<file path="src/rtl/svc_err_cnt_display.sv">
// Per-channel error event counters with a registered display mux.
// The shown channel is either selected manually or rotated on a dwell timer.
module svc_err_cnt_display #(
  parameter int NUM_CH       = 2,
  parameter int CNT_WIDTH    = 16,
  parameter int OUT_WIDTH    = 16,
  parameter bit SATURATE     = 1'b1,
  parameter int DWELL_CYCLES = 25000000,
  localparam int SEL_W       = (NUM_CH > 1) ? $clog2(NUM_CH) : 1
) (
  input  logic                 clk,
  input  logic                 rst,
  input  logic [NUM_CH-1:0]    err_i,
  input  logic                 clr_i,
  input  logic                 auto_i,
  input  logic [SEL_W-1:0]     sel_i,
  output logic [OUT_WIDTH-1:0] disp_o,
  output logic [SEL_W-1:0]     disp_ch_o,
  output logic [NUM_CH-1:0]    ovf_o,
  output logic                 any_err_o
);

  localparam int                   DW_W       = (DWELL_CYCLES > 1) ? $clog2(DWELL_CYCLES) : 1;
  localparam logic [SEL_W-1:0]     LAST_CH    = SEL_W'(NUM_CH - 1);
  localparam logic [DW_W-1:0]      DWELL_LAST = DW_W'(DWELL_CYCLES - 1);
  localparam logic [CNT_WIDTH-1:0] CNT_MAX    = {CNT_WIDTH{1'b1}};

  typedef enum logic [0:0] {
    ST_MANUAL = 1'b0,
    ST_AUTO   = 1'b1
  } state_t;

  state_t                 state_r, state_nxt_s;
  logic [CNT_WIDTH-1:0]   cnt_r [NUM_CH];
  logic [NUM_CH-1:0]      ovf_r;
  logic                   any_err_r;
  logic [SEL_W-1:0]       ch_r, ch_nxt_s, sel_clamp_s;
  logic [DW_W-1:0]        dwell_r, dwell_nxt_s;
  logic [OUT_WIDTH-1:0]   disp_r, disp_nxt_s;
  logic [CNT_WIDTH-1:0]   cnt_shown_s;

  // Counter bank, sticky overflow flags and the any-error flag
  always_ff @(posedge clk) begin
    if (rst || clr_i) begin
      for (int k = 0; k < NUM_CH; k++) begin
        cnt_r[k] <= {CNT_WIDTH{1'b0}};
      end
      ovf_r     <= {NUM_CH{1'b0}};
      any_err_r <= 1'b0;
    end else begin
      for (int k = 0; k < NUM_CH; k++) begin
        if (err_i[k]) begin
          if (cnt_r[k] == CNT_MAX) begin
            ovf_r[k] <= 1'b1;
            cnt_r[k] <= SATURATE ? CNT_MAX : {CNT_WIDTH{1'b0}};
          end else begin
            cnt_r[k] <= cnt_r[k] + CNT_WIDTH'(1);
          end
        end
      end
      if (|err_i) begin
        any_err_r <= 1'b1;
      end
    end
  end

  // Out-of-range selects only exist when NUM_CH is not a power of two
  if ((1 << SEL_W) > NUM_CH) begin : g_sel_clamp
    assign sel_clamp_s = (sel_i > LAST_CH) ? LAST_CH : sel_i;
  end else begin : g_sel_direct
    assign sel_clamp_s = sel_i;
  end

  // Next-state, next-channel and dwell timer logic
  always_comb begin
    state_nxt_s = state_r;
    ch_nxt_s    = ch_r;
    dwell_nxt_s = dwell_r;
    case (state_r)
      ST_MANUAL: begin
        dwell_nxt_s = {DW_W{1'b0}};
        if (auto_i) begin
          state_nxt_s = ST_AUTO;
        end else begin
          ch_nxt_s = sel_clamp_s;
        end
      end
      ST_AUTO: begin
        if (!auto_i) begin
          state_nxt_s = ST_MANUAL;
          ch_nxt_s    = sel_clamp_s;
          dwell_nxt_s = {DW_W{1'b0}};
        end else if (dwell_r == DWELL_LAST) begin
          dwell_nxt_s = {DW_W{1'b0}};
          ch_nxt_s    = (ch_r == LAST_CH) ? {SEL_W{1'b0}} : ch_r + SEL_W'(1);
        end else begin
          dwell_nxt_s = dwell_r + DW_W'(1);
        end
      end
      default: begin
        state_nxt_s = ST_MANUAL;
        ch_nxt_s    = sel_clamp_s;
        dwell_nxt_s = {DW_W{1'b0}};
      end
    endcase
  end

  // Counter of the currently registered channel
  always_comb begin
    cnt_shown_s = {CNT_WIDTH{1'b0}};
    for (int k = 0; k < NUM_CH; k++) begin
      cnt_shown_s = cnt_shown_s | ((ch_r == SEL_W'(k)) ? cnt_r[k] : {CNT_WIDTH{1'b0}});
    end
  end

  // Values too wide for the display bus show as all-ones
  if (OUT_WIDTH == CNT_WIDTH) begin : g_disp_copy
    assign disp_nxt_s = cnt_shown_s;
  end else begin : g_disp_clamp
    assign disp_nxt_s = (|cnt_shown_s[CNT_WIDTH-1:OUT_WIDTH]) ? {OUT_WIDTH{1'b1}}
                                                              : cnt_shown_s[OUT_WIDTH-1:0];
  end

  // Selection state and display register; clear leaves these untouched
  always_ff @(posedge clk) begin
    if (rst) begin
      state_r <= ST_MANUAL;
      ch_r    <= {SEL_W{1'b0}};
      dwell_r <= {DW_W{1'b0}};
      disp_r  <= {OUT_WIDTH{1'b0}};
    end else begin
      state_r <= state_nxt_s;
      ch_r    <= ch_nxt_s;
      dwell_r <= dwell_nxt_s;
      disp_r  <= disp_nxt_s;
    end
  end

  assign disp_o    = disp_r;
  assign disp_ch_o = ch_r;
  assign ovf_o     = ovf_r;
  assign any_err_o = any_err_r;

endmodule

</file>
<file path="config.mk">
export PLATFORM = ihp-sg13g2
export DESIGN_NAME = svc_err_cnt_display
export DESIGN_NICKNAME = d
export VERILOG_FILES = /design/src/rtl/svc_err_cnt_display.sv
export SDC_FILE = /design/constraint.sdc
export NUM_CORES = 1
export LEC_CHECK = 0
export ABC_CLOCK_PERIOD_IN_PS = 3800
export BUFFER_PORTS_ARGS = -buffer_cell sg13g2_buf_2
export CAP_MARGIN = 5
export CORE_MARGIN = 20
export CORE_UTILIZATION = 31
export DETAILED_ROUTE_END_ITERATION = 8
export HOLD_SLACK_MARGIN = 0.08
export SKIP_LAST_GASP = 1
export SYNTH_ARGS = -nofsm -noshare
export SYNTH_HDL_FRONTEND = slang
export SYNTH_SLANG_ARGS = --single-unit
export TNS_END_PERCENT = 30
</file>
<file path="constraint.sdc">
create_clock -name clk -period 3.8 [get_ports clk]
set_clock_uncertainty 0.2 [all_clocks]
set_input_delay 0.76 -clock clk [delete_from_list [all_inputs] [get_ports clk]]
set_output_delay 0.76 -clock clk [all_outputs]
set_load 0.05 [all_outputs]
</file>
==> flow_summary.ini, run 1 <==
[routing]
wire_per_inst_um = 22.8
via_per_inst = 5.85
drcViolationCount = 0
wl_metal3_um = 4960
drtIter0Drc = 134
antenna_left = 0
drt-pass1-iter-count = 4
dr_total_vias = 3053
dr_wl_metal4_um = 103
wl_um = 11900
wl_metal2_um = 6840

[floorplanning]
num_rows = 38
dieArea_mm2 = 0.0360
taps = 0
core_mm2 = 0.0214
die_y_um = 190
pin_count = 27
chipWidth_um = 190
initial_core_util_pct = 32.4

[sta]
fin_hold_ws_ns = 0.0901
rsz0062_at_grt = no
postLayoutSetupSlackWorst_ns = 1.79
setup_viol = 0
min_period_ns = 2.01
drv_slew = 0
slew_headroom_pct = 84.3
finalCritPeriodShare_pct = 52.9
drv_fanout = 1
clock.fmax_ghz = 0.497
worstMarginPinSlew_ns = 0.393
hold_viol_final = 0
fin_setup_tns_ns = 0

[cells_and_area]
num-nets-final = 529
drive_gt1_share_pct = 8.81
final_cell_mix = dfrbpq_1, tiehi, a21oi_1
diodes = 0
syn_to_final_growth_pct = 22.0

[cts]
tritoncts.num_buffers = 17
cts_sinks = 78
clock-root-buffer = buf_8
post_cts_resized = 0
tritoncts = done
clkLatencyLatePin_ns = 0.29
cts_htree_levels = 4
clk_pin_slew_ns = 0.03
cts_buffer_depth = 2
cts_setup_buffers = 0
holdBufCountCts = 0

[logic_synthesis]
synthSimpleGateAreaFrac_pct = 25.8
yosysTopAreaCellShare_pct = 54.9
syn_avg_cell_area_um2 = 17.3
ys_types = 30
netlist_top_cells_area = dfrbpq_1, a21oi_1, nand2_1
syn-cell-area_mm2 = 0.00695
synth_comb_area_leader = simple AND/OR/NAND/NOR gates
synth.area.mux_share_pct = 0.261
synth-xor-area-share_pct = 4.59
yosysWarnings = 1
synth_largest_area_cell = dfrbpq_1
synth_seq_cells = 78
seq_area_frac_synth_pct = 54.9
syn_inst = 401
synth_compound_area_share_pct = 11.1

[critical_path]
startpoint_type = input pin
r2r-end = cnt_r[0][1]
worstPathRequired_ns = 3.76
path_max_fanout = 7
worst-setup-path-type = in2reg
startpoint = err_i[0]
reg2reg_depth = 5
reg2reg_slack_ns = 2.08
r2r_start = cnt_r[0][0]
endpoint_kind = register
crit_arrival_ns = 1.97
endpoint = cnt_r[0][1]

[place]
pre_cts_slack_ns = 1.52
globalplace.congestion = 0.496
portBuffers = 26
dp_hpwl_um = 8920

[grt]
grt_max_degree = 17
antenna_found_initial = 0
grt-ovfl-total = 0
grtUsageTotal_pct = 4.63
grt_pass1_wl_um = 19400
grt_pass1_vias = 3104

[flow_run]
max_cap_violations = 0

[hold_path]
worstHoldStart = ovf_o[1]
hp-class = reg2reg

[pwr]
p_leak_nw = 846
cellPowerDensity_mw_per_mm2 = 242
ir_drop_mv = 3.72
p_total_mw = 2.05

[status]
violations = fanout limit
outcome = finished, violations left
==> synthesized netlist by cell type <==
master    number
a21oi_1       57
nor3_1        19
nor2b_1        6
or3_1         12
nor4_1         4
nor4_2         2
a221oi_1       2
and2_1         8
tiehi          1
nand3b_1       1
mux2_1         1
inv_1         14
buf_1         15
nor3_2         1
xnor2_1       13
xor2_1         9
nand4_1       20
or2_1          5
o21ai_1       21
and3_1         7
nand2_1       33
dfrbpq_1      78
a21o_1         3
nand3_1       11
nand2b_1      17
or4_1          3
and4_1        11
buf_4          2
nor2_1        24
buf_2          1
==> final cells by class <==
cell class,count,area [um^2]
Clock buffer,17,749
Clock inverter,2,10.9
Fill cell,1342,13000
Inverter,14,76.2
Multi-Input combinational cell,290,2900
Sequential cell,78,3820
Tie cell,78,566
Timing Repair Buffer,43,359
==> worst min path at each step <==
| stage | end | cells past startpoint | slack, ns |
|---|---|---|---|
| 3_3_place_gp | ovf_o[1] | 2 | 0.09 |
| 5_1_grt | ovf_o[1] | 2 | 0.11 |
| 6_report | ovf_o[1] | 2 | 0.09 |
| 3_5_place_dp | ovf_o[1] | 2 | 0.09 |
| 2_1_floorplan | cnt_r[1][5] | 2 | 0.07 |
| 4_1_cts | ovf_o[1] | 2 | 0.1 |
==> cells by family after synthesis <==
| kind of cell | count (synthesis) |
|---|---|
| other | 1 |
| AOI/OAI and AO/OA | 83 |
| DFF | 78 |
| xor gates and xnor gates | 22 |
| muxes | 1 |
| buffers and inverters | 32 |
| and+or+nand+nor | 184 |
==> routing by layer <==
| layer | up-vias | part of all wire [%] | track usage [%] |
|---|---|---|---|
| Metal2 | 1384 | 57 | 12.0 |
| Metal1 | 1646 | - | - |
| Metal5 | - | 0 | 0 |
| Metal3 | 23 | 42 | 7.11 |
| Metal4 | 0 | 0.87 | 0 |
==> stage by stage <==
step	instances	util, %	area, um^2
after global placement	503	36.0	7730
final	522	39.6	8490
after detailed placement	503	36.0	7730
after CTS	522	39.6	8490
after floorplan	478	-	7510
after global routing	522	39.6	8490
==> sequential cells by signal, summed over array words and instances (netlist names) <==
name	cells
cnt_r	32
disp_ch_o	1
state_r	1
ovf_o	2
any_err_o	1
dwell_r	25
disp_o	16
==> critical path: stages <==
cell and delay [ns]:
buf_2 0.09, nand4_1 0.19, nor4_2 0.23, nand4_1 0.40
buf_1 0.22, a21oi_1 0.09
==> power by group <==
part,internal (mW),switching (mW)
Clock,0.630,0.264
Combinational,0.0107,0.0258
Sequential,1.12,0.00300
No activity file was read; power rests on OpenSTA's default activity.
==> run 2, diff against run 1 <==
- ABC_CLOCK_PERIOD_IN_PS: 3800 -> 1900
- clock period: 3.8 -> 1.9 ns (I/O delays scaled with it)
==> run 2 against run 1 <==
Effect of this change: the flow still finishes with violations (fanout limit); non-clock buffer count is 7 higher; design area increased by 0.92%; sequential share of layout area is 0.41 points lower; sequential power rose by 100%; largest power group unchanged.
==> flow_summary.ini, run 2 (synthesis gave the netlist of run 1 again) <==
[cts]
post_cts_resized = 0
clkLatencyLatePin_ns = 0.30
cts_buffer_depth = 2
clk_pin_slew_ns = 0.03
tritoncts.num_buffers = 17
cts_htree_levels = 4
cts_sinks = 78
cts_setup_buffers = 0
clock-root-buffer = buf_8
tritoncts = done

[routing]
wl_metal3_um = 4760
drcViolationCount = 0
wl_um = 11500
antenna_left = 0
drt-pass1-iter-count = 4
dr_total_vias = 3105
dr_wl_metal4_um = 152
drtIter0Drc = 120
via_per_inst = 5.87
wl_metal2_um = 6550
wire_per_inst_um = 21.7

[flow_run]
max_cap_violations = 0

[pwr]
ir_drop_mv = 5.08
cellPowerDensity_mw_per_mm2 = 479
p_total_mw = 4.10
p_leak_nw = 843

[cells_and_area]
syn_to_final_growth_pct = 23.1
regMostFlops = cnt_r
final_cell_mix = dfrbpq_1, tiehi, a21oi_1
fill_cells = 1324
diodes = 0
largest_reg_flops = 32
drive_gt1_share_pct = 8.70
num-nets-final = 536

[critical_path]
path_max_fanout = 6
startpoint_type = register
endpoint_kind = register
worstPathRequired_ns = 1.86
worst-setup-path-type = reg2reg
crit_arrival_ns = 1.51

[grt]
busiest_layer = Metal2
grt_max_degree = 17
grt_pass1_vias = 3069
use_metal2_pct = 11.3
antenna_found_initial = 0
grt-ovfl-total = 0
metal3_usage_pct = 6.81
grtUsageTotal_pct = 4.41
grt_pass1_wl_um = 18400
grtUsagemetal4_pct = 0

[floorplanning]
die_y_um = 190
chipWidth_um = 190
taps = 0
num_rows = 38
initial_core_util_pct = 32.4
pin_count = 27
core_mm2 = 0.0214
dieArea_mm2 = 0.0360

[sta]
min_period_ns = 1.55
rsz0062_at_grt = no
postLayoutSetupSlackWorst_ns = 0.351
drv_fanout = 1
fin_hold_ws_ns = 0.0921
worstMarginPinSlew_ns = 0.354
setup_viol = 0
slew_headroom_pct = 85.9
finalCritPeriodShare_pct = 81.5
hold_viol_final = 0
clock.fmax_ghz = 0.645
fin_setup_tns_ns = 0
drv_slew = 0

[hold_path]
hp-class = reg2reg

[status]
outcome = finished, violations left
violations = fanout limit

[place]
globalplace.congestion = 0.496
dp_hpwl_um = 8780
portBuffers = 26
pre_cts_slack_ns = 0.240
run 2: changes by cell type in the layout (fill, tap and decap cells not counted), sizes merged:
cell,previous run,this run
buf,60,64
dlygate4sd3,0,3
run 2: final timing paths:
check / startpoint / endpoint / slack [ns] / depth (start not counted)
hold / removal: ovf_o[0] / ovf_o[0] / 0.09 / 2
setup / recovery: dwell_r[6] / dwell_r[23] / 0.35 / 5
setup reg to reg: dwell_r[6] / dwell_r[23] / 0.35 / 5
hold reg to reg: ovf_o[0] / ovf_o[0] / 0.09 / 2
run 2: final cells by class:
cell class,count,area [um^2],area share (%)
Inverter,14,76.2,0.890
Clock inverter,2,10.9,0.127
Sequential cell,78,3820,44.6
Tie cell,78,566,6.61
Clock buffer,17,749,8.75
Timing Repair Buffer,50,437,5.11
Multi-Input combinational cell,290,2900,33.9
run 2: what timing repair did:
item | 4_1_cts | 5_1_grt
setup endpoints to repair | 0 | 0
hold buffers | 2 | 1
endpoints found under the hold margin | 3 | 1
run 2: metrics by stage:
stage                     instances  util, %  cell area, um^2
final                           529     39.9             8560
after global routing            529     39.9             8560
after CTS                       528     39.9             8550
after detailed placement        507     36.2             7750
after global placement          507     36.2             7750
after floorplan                 478        -             7510
run 2: power breakdown:
part / switching [mW] / total, mW / internal, mW
clock: 0.527 / 1.79 / 1.26
sequential: 0.00600 / 2.24 / 2.23
combinational: 0.0509 / 0.0761 / 0.0251
run 2: routing by layer:
layer,part of all wire (%),up-vias
Metal4,1.3,0
Metal2,57,1410
Metal3,41,37
Metal1,-,1658
Metal5,0,-
run 2: worst max-delay path, stage by stage (launching register included):
cell and delay, ns:
dfrbpq_1 0.22, and4_1 0.23, nand4_1 0.34, buf_1 0.19, or3_1 0.16, a21oi_1 0.08
==> run 3, diff against run 2 <==
- ABC_AREA: default -> 1
- ABC_CLOCK_PERIOD_IN_PS: 1900 -> 1600
- clock period: 1.9 -> 1.6 ns (I/O delays scaled with it)
==> run 3 against run 2 <==
Effect of this change: count of clock-buffer cells in the layout up 11; highest routed layer unchanged; worst setup slack worse by 0.62 ns; first-iteration DRC count up 19%; routed wire length up 12%; design area up 9.8%; synthesized cell count up 0.25%; core utilization up 6.1 points; global-route usage up 0.87 points; the run ends with fanout limit, setup timing unresolved; register-to-register slack worse by 0.62 ns; sequential power up 21%; cell count up 24%; via count up 6.8%.
==> flow_summary.ini, run 3 <==
[status]
outcome = finished, violations left
violations = fanout limit, setup timing

[grt]
grt-ovfl-total = 0
grt_pass1_wl_um = 20600
grt_pass1_vias = 3414
grt_max_degree = 17
antenna_found_initial = 0
grtUsageTotal_pct = 5.27

[cts]
clk_pin_slew_ns = 0.03
clkLatencyLatePin_ns = 0.30
tritoncts.num_buffers = 17
clock-root-buffer = buf_8
cts_htree_levels = 4
cts_sinks = 78
tritoncts = done
cts_buffer_depth = 2

[cells_and_area]
largest_reg_flops = 32
final_common_cell = buf_1
regMostFlops = cnt_r
design_area_mm2 = 0.00940
syn_to_final_growth_pct = 41.7
diodes = 0
num-nets-final = 653
final_cell_mix = buf_1, tiehi, dfrbpq_1
drive_gt1_share_pct = 16.0

[logic_synthesis]
synthSimpleGateAreaFrac_pct = 17.8
ys.flop_type = dfrbpq_1
synth-xor-area-share_pct = 3.94
syn-cell-area_mm2 = 0.00663
synth_comb_area_leader = simple AND/OR/NAND/NOR gates
syn_inst = 402
synth_commonest_cells = dfrbpq_1, o21ai_1, inv_1
yosysTopAreaCellShare_pct = 57.6
synth.area.mux_share_pct = 0
synth_largest_area_cell = dfrbpq_1
synthMostInstantiatedCell = dfrbpq_1
yosysWarnings = 1
synth_compound_area_share_pct = 15.0
netlist_top_cells_area = dfrbpq_1, o21ai_1, a21oi_1
syn_avg_cell_area_um2 = 16.5
seq_area_frac_synth_pct = 57.6
ys_types = 27
synth_seq_cells = 78

[routing]
wire_per_inst_um = 19.6
drt-pass1-iter-count = 4
drcViolationCount = 0
antenna_left = 0
wl_metal2_um = 6880
drtIter0Drc = 143
dr_wl_metal4_um = 397
wl_metal3_um = 5570
wl_um = 12800
dr_total_vias = 3317
via_per_inst = 5.05

[sta]
drv_fanout = 1
postLayoutSetupSlackWorst_ns = -0.270
finalCritPeriodShare_pct = 117
slew_headroom_pct = 92.2
drv_slew = 0
min_period_ns = 1.87
fin_hold_ws_ns = 0.0849
rsz0062_at_grt = yes
clock.fmax_ghz = 0.535
worstMarginPinSlew_ns = 0.195
hold_viol_final = 0
setup_viol = 44

[floorplanning]
chipWidth_um = 186
core_mm2 = 0.0204
pin_count = 27
num_rows = 37
initial_core_util_pct = 32.5
die_y_um = 186
dieArea_mm2 = 0.0347
taps = 0

[critical_path]
crit_arrival_ns = 1.82
startpoint_type = register
worstPathRequired_ns = 1.55
endpoint_kind = register
worst-setup-path-type = reg2reg
path_max_fanout = 5

[pwr]
p_leak_nw = 738
ir_drop_mv = 7.67
p_total_mw = 5.14
cellPowerDensity_mw_per_mm2 = 547

[place]
globalplace.congestion = 0.488
portBuffers = 26
dp_hpwl_um = 9050
dpl_cell_area_mm2 = 0.00808

[flow_run]
max_cap_violations = 0

[hold_path]
hp-class = reg2reg
[run 3: kinds of logic after synthesis]
family                    after synthesis
buffers and inverters                  64
and+or+nand+nor                       132
DFF                                    78
other                                   1
AOI/OAI and AO/OA                     109
xor gates and xnor gates               18
[run 3: report_power, final]
group	internal (mW)	switching, mW
clock network	1.58	0.658
logic	0.0597	0.143
registers	2.69	0.0129
[run 3: critical path, cell delays in order (launching register included)]
cell	delay [ns]
dfrbpq_1	0.18
nand3_1	0.10
nor2_1	0.08
inv_1	0.05
nor2_2	0.07
nand2_2	0.06
nor2_2	0.08
nand2_2	0.07
nor2_2	0.06
nand3_1	0.12
nor2_2	0.10
nand2_2	0.07
buf_1	0.08
nor4_2	0.10
buf_2	0.15
a21oi_1	0.05
o21ai_1	0.11
[run 3: repair_timing]
item / 4_1_cts / 5_1_grt
gates resized for setup: 3 / 13
pin swaps: 16 / 16
setup endpoints to repair: 43 / 59
setup buffers: 45 / 11
hold buffers: 4 / 0
endpoints found under the hold margin: 2 / 0
gates cloned: 0 / 0
[run 3: stage by stage]
step / setup TNS, ns / instances / util [%] / setup slack, ns
2_1_floorplan: -7.38 / 479 / - / -0.289
3_3_place_gp: -4.06 / 575 / 39.6 / -0.177
3_5_place_dp: -6.46 / 575 / 39.6 / -0.241
4_1_cts: -7.02 / 654 / 45.7 / -0.224
5_1_grt: -16.24 / 657 / 46.1 / -0.395
6_report: -8.34 / 657 / 46.1 / -0.270
[run 3: cell type report]
type	instances	area (um^2)
Sequential cell	78	3830
Tie cell	78	566
Clock inverter	2	10.9
Multi-Input combinational cell	259	2560
Clock buffer	28	829
Timing Repair Buffer	158	1310
Inverter	54	298
Fill cell	1229	11000
[run 3: path summary, 6_finish.rpt]
path,start,to,slack [ns],depth (start not counted)
hold / removal,ovf_o[1],ovf_o[1],0.08,2
setup reg to reg,cnt_r[0][1],cnt_r[0][2],-0.27,16
setup / recovery,cnt_r[0][1],cnt_r[0][2],-0.27,16
hold reg to reg,ovf_o[1],ovf_o[1],0.08,2
[run 3: routing by layer]
layer	share of wire, %	up-vias	track usage (%)
Metal2	54	1419	13.5
Metal5	0	-	0
Metal3	43	71	8.22
Metal1	-	1827	-
Metal4	3.1	0	0
